$ cat src/rtl/button_conditioner.sv
// Multi-channel button synchroniser, debouncer and edge/auto-repeat pulse generator; outputs move on edge STABLE_CYCLES+3 after a level change.
// Auto-repeat exists only when BUTTON_AUTOREPEAT_EN is defined; otherwise repeat_mask_in is ignored.
module button_conditioner #(
    parameter int NUM_CH        = 5,
    parameter int STABLE_CYCLES = 1000000,
    parameter int REPEAT_DELAY  = 12500000,
    parameter int REPEAT_PERIOD = 2500000
) (
    input  logic              clk_in,
    input  logic              rst_n_in,
    input  logic [NUM_CH-1:0] noisy_in,
    input  logic [NUM_CH-1:0] repeat_mask_in,
    output logic [NUM_CH-1:0] clean_out,
    output logic [NUM_CH-1:0] press_out,
    output logic [NUM_CH-1:0] release_out
);

    localparam int               CNT_W    = $clog2(STABLE_CYCLES + 1);
    localparam logic [CNT_W-1:0] CNT_LAST = CNT_W'(STABLE_CYCLES - 1);

    logic [NUM_CH-1:0] sync1_q, sync1_d;
    logic [NUM_CH-1:0] sync2_q, sync2_d;
    logic [NUM_CH-1:0] cand_q, cand_d;
    logic [CNT_W-1:0]  cnt_q [NUM_CH];
    logic [CNT_W-1:0]  cnt_d [NUM_CH];
    logic [NUM_CH-1:0] clean_q, clean_d;
    logic [NUM_CH-1:0] press_q, press_d;
    logic [NUM_CH-1:0] release_q, release_d;
    logic [NUM_CH-1:0] rise, fall;

    // cnt saturates at CNT_LAST once a level is accepted, so clean simply re-loads cand.
    always_comb begin
        sync1_d = noisy_in;
        sync2_d = sync1_q;
        cand_d  = cand_q;
        cnt_d   = cnt_q;
        clean_d = clean_q;
        for (int ch = 0; ch < NUM_CH; ch++) begin
            if (sync2_q[ch] != cand_q[ch]) begin
                cand_d[ch] = sync2_q[ch];
                cnt_d[ch]  = '0;
            end else if (cnt_q[ch] == CNT_LAST) begin
                clean_d[ch] = cand_q[ch];
            end else begin
                cnt_d[ch] = cnt_q[ch] + CNT_W'(1);
            end
        end
        rise      = clean_d & ~clean_q;
        fall      = ~clean_d & clean_q;
        release_d = fall;
    end

`ifdef BUTTON_AUTOREPEAT_EN
    localparam int RPT_MAX = (REPEAT_DELAY > REPEAT_PERIOD) ? REPEAT_DELAY : REPEAT_PERIOD;
    localparam int RPT_W   = $clog2(RPT_MAX + 1);
    localparam logic [RPT_W-1:0] RPT_DLY_LAST = RPT_W'(REPEAT_DELAY - 1);
    localparam logic [RPT_W-1:0] RPT_PER_LAST = RPT_W'(REPEAT_PERIOD - 1);

    localparam logic [1:0] ST_IDLE   = 2'd0;
    localparam logic [1:0] ST_DELAY  = 2'd1;
    localparam logic [1:0] ST_REPEAT = 2'd2;
    localparam logic [1:0] ST_HOLD   = 2'd3;

    logic [1:0]        state_q [NUM_CH];
    logic [1:0]        state_d [NUM_CH];
    logic [RPT_W-1:0]  rpt_q   [NUM_CH];
    logic [RPT_W-1:0]  rpt_d   [NUM_CH];
    logic [NUM_CH-1:0] rpt_fire;

    // A release wins over everything, so a coincident repeat expiry is dropped.
    always_comb begin
        state_d  = state_q;
        rpt_d    = rpt_q;
        rpt_fire = '0;
        for (int ch = 0; ch < NUM_CH; ch++) begin
            if (fall[ch]) begin
                state_d[ch] = ST_IDLE;
            end else begin
                case (state_q[ch])
                    ST_IDLE: begin
                        if (rise[ch]) begin
                            state_d[ch] = repeat_mask_in[ch] ? ST_DELAY : ST_HOLD;
                            rpt_d[ch]   = '0;
                        end
                    end
                    ST_DELAY: begin
                        if (!repeat_mask_in[ch]) begin
                            state_d[ch] = ST_HOLD;
                        end else if (rpt_q[ch] == RPT_DLY_LAST) begin
                            rpt_fire[ch] = 1'b1;
                            rpt_d[ch]    = '0;
                            state_d[ch]  = ST_REPEAT;
                        end else begin
                            rpt_d[ch] = rpt_q[ch] + RPT_W'(1);
                        end
                    end
                    ST_REPEAT: begin
                        if (!repeat_mask_in[ch]) begin
                            state_d[ch] = ST_HOLD;
                        end else if (rpt_q[ch] == RPT_PER_LAST) begin
                            rpt_fire[ch] = 1'b1;
                            rpt_d[ch]    = '0;
                        end else begin
                            rpt_d[ch] = rpt_q[ch] + RPT_W'(1);
                        end
                    end
                    ST_HOLD: begin
                        state_d[ch] = ST_HOLD;
                    end
                    default: begin
                        state_d[ch] = ST_IDLE;
                    end
                endcase
            end
        end
        press_d = rise | rpt_fire;
    end

    always_ff @(posedge clk_in or negedge rst_n_in) begin
        if (!rst_n_in) begin
            for (int ch = 0; ch < NUM_CH; ch++) begin
                state_q[ch] <= ST_IDLE;
                rpt_q[ch]   <= '0;
            end
        end else begin
            state_q <= state_d;
            rpt_q   <= rpt_d;
        end
    end
`else
    logic unused_repeat;
    assign unused_repeat = (^repeat_mask_in) ^ (REPEAT_DELAY == REPEAT_PERIOD);

    always_comb begin
        press_d = rise;
    end
`endif

    always_ff @(posedge clk_in or negedge rst_n_in) begin
        if (!rst_n_in) begin
            sync1_q   <= '0;
            sync2_q   <= '0;
            cand_q    <= '0;
            clean_q   <= '0;
            press_q   <= '0;
            release_q <= '0;
            for (int ch = 0; ch < NUM_CH; ch++) begin
                cnt_q[ch] <= '0;
            end
        end else begin
            sync1_q   <= sync1_d;
            sync2_q   <= sync2_d;
            cand_q    <= cand_d;
            cnt_q     <= cnt_d;
            clean_q   <= clean_d;
            press_q   <= press_d;
            release_q <= release_d;
        end
    end

    assign clean_out   = clean_q;
    assign press_out   = press_q;
    assign release_out = release_q;

endmodule

$ cat config.mk
export PLATFORM = asap7
export DESIGN_NAME = button_conditioner
export DESIGN_NICKNAME = d
export VERILOG_FILES = /design/src/rtl/button_conditioner.sv
export SDC_FILE = /design/constraint.sdc
export NUM_CORES = 1
export LEC_CHECK = 0
export BUFFER_PORTS_ARGS = -buffer_cell BUFx2_ASAP7_75t_R
export CORE_ASPECT_RATIO = 0.7
export CORE_MARGIN = 1.2
export CORE_UTILIZATION = 25
export CORNER = WC
export DETAILED_ROUTE_END_ITERATION = 10
export HOLD_SLACK_MARGIN = 5.0
export PLACE_DENSITY = 0.48
export SKIP_LAST_GASP = 1
export SLEW_MARGIN = 25
export SYNTH_ARGS = -nofsm -noshare
export SYNTH_HDL_FRONTEND = slang
export SYNTH_SLANG_ARGS = --single-unit
export TNS_END_PERCENT = 30
$ cat constraint.sdc
# times in ps, capacitances in fF
create_clock -name clk_in -period 510 [get_ports clk_in]
set_input_delay 102 -clock clk_in [delete_from_list [all_inputs] [get_ports clk_in]]
set_output_delay 102 -clock clk_in [all_outputs]
set_load 10 [all_outputs]
==> impl_metrics.json, run 1 <==
{
  "hold_viol": 0,
  "ys_seq_area_share_pct": 54.84,
  "cts_buffer_depth": 2,
  "fillers": 1624,
  "worst-path-max-fanout": 3,
  "ios": 27,
  "core_area_um2": 353.5,
  "multi_input_area_um2": 35.59,
  "drt_iter0_drc": 166,
  "startpoint_type": "flip-flop",
  "post_cts_resized": 0,
  "yosys_warnings": 1,
  "synth.avg_cell_area_um2": 0.1552,
  "end_kind": "flip-flop",
  "h-tree-depth": 4,
  "syn_area_um2": 89.86,
  "worstMarginPinSlew_ps": 198.1,
  "fin_crit_ps": 504.0,
  "cts_made_buffers": 17,
  "total_leakage_power_nw": 1135,
  "synth_cells": 579,
  "fin_setup_tns_ps": 0,
  "setup_viol": 0,
  "crit_chain": "OR4x1, OR5x1, OR4x1, OR4x1, XOR2x2, AND2x2",
  "wl_m4_um": 77,
  "grt_max_degree": 54,
  "syn2layout_area_growth_pct": 23.71,
  "ys_seq_elements": 130,
  "outcome": "complete, no violations",
  "clock.fmax_mhz": 1984,
  "gp_congestion": 0.5192,
  "dp_hpwl_um": 1058,
  "drt-m2-wl_um": 772,
  "routed-wl-m3_um": 644,
  "yosysUniqueCellTypes": 26,
  "crit_family": "simple AND/OR/NAND/NOR gates",
  "clk_latency_ps": 114,
  "drive_above_1_share_pct": 27.42,
  "crit_required_ps": 586,
  "postRouteAntennaNets": 0,
  "root_buffer": "BUFx8",
  "path_buf_inv": 0,
  "skew_ps": 10.11,
  "nNetsFinal": 806,
  "grt_pass1_vias": 5178,
  "path_common_cell": "OR4x1",
  "cp.arrival_ps": 580,
  "min_path_cells": 2,
  "viasPerCell": 6.187,
  "io_buffers": 21,
  "die_w_um": 25.06,
  "maxCapViolCount": 0,
  "clkSlewWorstSetupHoldPaths_ps": 18,
  "overflow": 0,
  "hold_class": "in2reg",
  "die_y_um": 18.26,
  "placed_area_um2": 103.4,
  "relSlewSlack_pct": 38.10,
  "grt_use_total_pct": 4.335,
  "powerDensity_mw_per_mm2": 4673,
  "seq_area_um2": 49.28,
  "critPathSlowestCell": "DFFASRHQNx1",
  "min_period_over_period_pct": 98.82,
  "dr.pass1.iters": 4,
  "drc": 0,
  "die-area_um2": 457.6,
  "routed_wl_um": 1532,
  "postLayoutCellArea_um2": 111.2,
  "row_count": 58,
  "clock-sinks": 130,
  "rr_worst_depth": 6,
  "critPathKind": "reg2reg",
  "diodes": 0,
  "initial_utilization_pct": 25.42,
  "ir_drop_v": 0.002287,
  "cp_slowest_stage_delay_ps": 94,
  "cp.depth": 6,
  "cts_tree": "done",
  "slew_violations": 0,
  "wl_per_cell_um": 1.662,
  "total_power_mw": 0.5195,
  "rsz0062_at_grt": "true",
  "grt_pass1_wl_um": 2547,
  "via_count": 5704
}
## report_power, final
part	internal, mW	leakage, nW	switching, mW
clock network	0.221	152	0.109
registers	0.146	248	0.00308
logic	0.0141	736	0.0245
total	0.382	1140	0.136
## per-stage QoR
| stage | utilization [%] | hold WS [ps] | setup slack, ps | std cells |
|---|---|---|---|---|
| finish | 31.45 | 17.01 | 6.023 | 922 |
| global route | 31.45 | 10.01 | -6.804 | 922 |
| CTS | 31.39 | 10.66 | 7.532 | 919 |
| detailed placement | 29.24 | 68.27 | 17.38 | 883 |
| global placement | 29.24 | 67.87 | 14.53 | 883 |
| floorplan | - | 67.23 | -44.61 | 708 |
## sequential cells by signal, summed over array words and instances, names as in the netlist
signal       count
sync1_q          5
cand_q           5
release_out      5
clean_out        5
cnt_q          100
press_out        5
sync2_q          5
## path summary, 6_finish.rpt
check,from,slack [ps],endpoint
worst min register to register,sync1_q[4],62,sync2_q[4]
worst max-delay path,cnt_q[42],6,cnt_q[59]
worst min-delay path,noisy_in[3],17,sync1_q[3]
worst max register to register,cnt_q[42],6,cnt_q[59]
min in group asynchronous,rst_n_in,30,cnt_q[8]
max in group asynchronous,rst_n_in,322,cnt_q[71]
## metal layers
metal	GRT usage [%]	vias to the layer above	share of wire, %
M4	1.735	30	5.0
M1	-	2249	-
M2	11.77	3290	50
M5	1.476	0	2.4
M6	0	0	0
M7	0	-	0
M3	6.707	135	42
## layout make-up
cell class,count,share of cell area (%)
flip-flops and latches,130,44.33
multi-input cells,354,32.02
repair buffers,95,6.414
clock buffers,25,6.047
tie cells,130,5.115
well taps,116,3.043
inverters,66,2.597
clock inverters,6,0.4328
## cells by family (layout without fill, tap and decap cells)
family,after synthesis,in the layout,share of synthesized area [%]
compound gates,48,48,6.052
simple gates,279,279,28.74
other cells,1,130,0.04868
flops,130,130,54.84
buf+inv,94,192,5.501
xor+xnor,27,27,4.819
## placed cells by master, fill, tap and decap left out, types with 4 or more instances in the layout
master       Yosys  layout
DFFASRHQNx1    130     130
TIEHIx1          1     130
BUFx2           27      92
AND3x1          68      68
INVx1           66      66
NAND2x1         59      59
OR4x1           32      32
OR3x1           31      31
OR2x2           25      25
AND2x2          21      21
BUFx16f          0      16
XOR2x2          15      15
NOR2x1          14      14
OR5x1           13      13
XNOR2x2         12      12
OA211x2         12      12
OAI21x1         10      10
OA21x2           9       9
AO21x1           9       9
AND4x1           7       7
NOR3x1           5       5
AOI211x1         4       4
BUFx8            0       4
BUFx10           0       4
## cell usage after synthesis
master         n  area, µm²
DFFASRHQNx1  130      49.28
AND3x1        68      5.949
INVx1         66      2.887
NAND2x1       59      5.161
OR4x1         32      3.266
OR3x1         31      2.712
BUFx2         27      1.968
OR2x2         25      2.187
AND2x2        21      1.837
XOR2x2        15      2.406
NOR2x1        14      1.225
OR5x1         13      1.516
OA211x2       12      1.400
XNOR2x2       12      1.925
OAI21x1       10      1.166
AO21x1         9     0.7873
OA21x2         9     0.9185
AND4x1         7     0.7144
NOR3x1         5     0.8019
AOI211x1       4     0.6998
AND5x1         3     0.3499
AOI21x1        3     0.3499
AND3x2         1     0.1021
AO32x1         1     0.1166
BUFx3          1    0.08748
TIEHIx1        1    0.04374
## repair_timing
action	4_1_cts	5_1_grt
setup buffers	0	2
hold buffers	5	1
setup endpoints to repair	0	5
hold endpoints to repair	5	1
(Power assumes the default switching activity.)
==> run 2: changes to the inputs <==
Settings changed: CTS_CLUSTER_DIAMETER set to 40, MAX_ROUTING_LAYER set to M5.
Clock period 510 ps to 420 ps, I/O delays scaled along.
==> run 2 against run 1 <==
  * The flow now finishes with violations (negative setup slack)
  * Largest cell class unchanged
  * Combinational power rose by 33%
  * Via count increased by 6.9%
  * Cell area up 6.7%
  * Highest routed layer unchanged
  * Die area stayed put
  * Register-to-register slack got worse by 84 ps
  * Global-route usage grew 1.6 points
==> impl_metrics.json, run 2 (same netlist as run 1, synthesis figures left out) <==
{
  "seqPwrFrac_pct": 29.2,
  "clock-sinks": 130,
  "rsz0062_at_grt": "true",
  "clock.fmax_mhz": 2007,
  "min_period_over_period_pct": 118.7,
  "place_inst": 969,
  "critPathSlowestCell": "DFFASRHQNx1",
  "violations": "negative setup slack",
  "drc": 0,
  "fin_crit_ps": 498.3,
  "pwr-share-clk_pct": 62.4,
  "ios": 27,
  "reg2reg_slack_ps": -78,
  "die_y_um": 18.26,
  "syn2layout_area_growth_pct": 31.96,
  "final_cells": 1019,
  "worstReg2RegStart": "cnt_q[1]",
  "root_buffer": "BUFx8",
  "cp.arrival_ps": 576,
  "largest_register_ffs": 100,
  "wl_per_cell_um": 1.588,
  "path_buf_inv": 0,
  "powerDensity_mw_per_mm2": 5238,
  "initial_utilization_pct": 25.42,
  "layout_commonest_cell": "BUFx2",
  "cts_made_buffers": 17,
  "rr_worst_depth": 6,
  "cts_buffer_depth": 2,
  "crit_family": "simple AND/OR/NAND/NOR gates",
  "h-tree-depth": 4,
  "clkSlewWorstSetupHoldPaths_ps": 17,
  "skew_ps": 10.70,
  "critPathKind": "reg2reg",
  "cts_tree": "done",
  "crit_chain": "OR5x1, OR4x1, OR5x1, OR3x1, XOR2x2, AND2x2",
  "grt_pass1_wl_um": 2702,
  "fin_setup_tns_ps": -2108,
  "power_frac_comb_pct": 8.4,
  "placed_area_um2": 109.9,
  "total_leakage_power_nw": 1304,
  "cp.depth": 6,
  "crit_required_ps": 497,
  "slew_violations": 0,
  "io_buffers": 21,
  "cp_slowest_stage_delay_ps": 93,
  "swShare_pct": 25.71,
  "worstMarginPinSlew_ps": 175.7,
  "dp_hpwl_um": 1174,
  "path_common_cell": "OR5x1",
  "worst-path-max-fanout": 4,
  "row_count": 58,
  "gp_congestion": 0.5830,
  "grt_max_degree": 53,
  "p_sw_mw": 0.1597,
  "ir_drop_v": 0.002371,
  "internal_power_mw": 0.4602,
  "die-area_um2": 457.6,
  "hold_class": "in2async",
  "grt_use_total_pct": 5.960,
  "setup_slack_ps": -78.34,
  "layout_common_cells": "BUFx2 (180), DFFASRHQNx1 (130), TIEHIx1 (130), AND3x1 (67), INVx1 (65)",
  "startpoint": "cnt_q[1]",
  "core_area_um2": 353.5,
  "viasPerCell": 5.985,
  "outcome": "finished with violations",
  "r2r_end": "cnt_q[18]",
  "maxCapViolCount": 0,
  "startpoint_type": "flip-flop",
  "postRouteAntennaNets": 0,
  "setup_viol": 76,
  "drt_iter0_drc": 85,
  "drive_above_1_share_pct": 35.66,
  "overflow": 0,
  "via_count": 6099,
  "diodes": 0,
  "die_w_um": 25.06,
  "postLayoutCellArea_um2": 118.6,
  "grt_pass1_vias": 5557,
  "end_kind": "flip-flop",
  "top_register": "cnt_q",
  "routed_wl_um": 1618,
  "hold_viol": 0,
  "clk_latency_ps": 115,
  "nNetsFinal": 905,
  "dr.pass1.iters": 4,
  "relSlewSlack_pct": 45.10,
  "crit_end": "cnt_q[18]"
}
run 2: area by class of cell:
class | count | area [µm²]
multi-input cells | 354 | 35.74
inverters | 66 | 2.916
well taps | 116 | 3.383
tie cells | 130 | 5.686
fillers | 1661 | 234.9
repair buffers | 194 | 14.71
clock inverters | 2 | 0.1750
clock buffers | 27 | 6.692
flip-flops and latches | 130 | 49.28
run 2: metrics by stage:
step | total power [mW] | setup slack [ps] | hold WS (ps) | utilization [%]
5_1_grt | 0.6450 | -84.36 | 14.18 | 33.55
3_5_place_dp | 0.2346 | -69.15 | 68.03 | 31.10
6_report | 0.6211 | -78.34 | 13.72 | 33.55
3_3_place_gp | 0.2347 | -66.58 | 67.98 | 31.10
4_1_cts | 0.6270 | -75.67 | 15.21 | 33.37
2_1_floorplan | 0.2175 | -133.5 | 55.75 | -
run 2: worst min path at each step:
stage	to	cells past startpoint
2_1_floorplan	cand_q[0]	0
4_1_cts	cnt_q[47]	2
5_1_grt	cnt_q[47]	2
6_report	cnt_q[47]	2
3_3_place_gp	sync2_q[4]	1
3_5_place_dp	sync2_q[3]	1
run 2: layer usage:
| layer | track usage [%] | up-vias | wire (µm) |
|---|---|---|---|
| M3 | 7.508 | 120 | 699 |
| M5 | 1.599 | 0 | 37 |
| M4 | 1.607 | 40 | 64 |
| M7 | - | - | 0 |
| M6 | - | 0 | 0 |
| M2 | 12.06 | 3494 | 816 |
| M1 | - | 2445 | - |
run 2: power groups by stage:
stage	clock network, mW	logic, mW	registers, mW
after floorplan	0	0.0290	0.188
after global placement	0	0.0499	0.185
after detailed placement	0	0.0497	0.185
after CTS	0.394	0.0515	0.182
after global routing	0.407	0.0563	0.182
final	0.387	0.0522	0.182
run 2: worst register-to-register path: stages, from the launching register on:
cell and delay, ps:
DFFASRHQNx1 93, OR5x1 82, OR4x1 69, OR5x1 70, OR3x1 64, XOR2x2 56, AND2x2 28
run 2: what timing repair did:
action | 4_1_cts | 5_1_grt
endpoints found under the hold margin | 24 | 0
pin swaps | 13 | 22
gates resized for setup | 4 | 9
setup buffers | 4 | 6
setup endpoints to repair | 77 | 90
hold buffers | 11 | 0
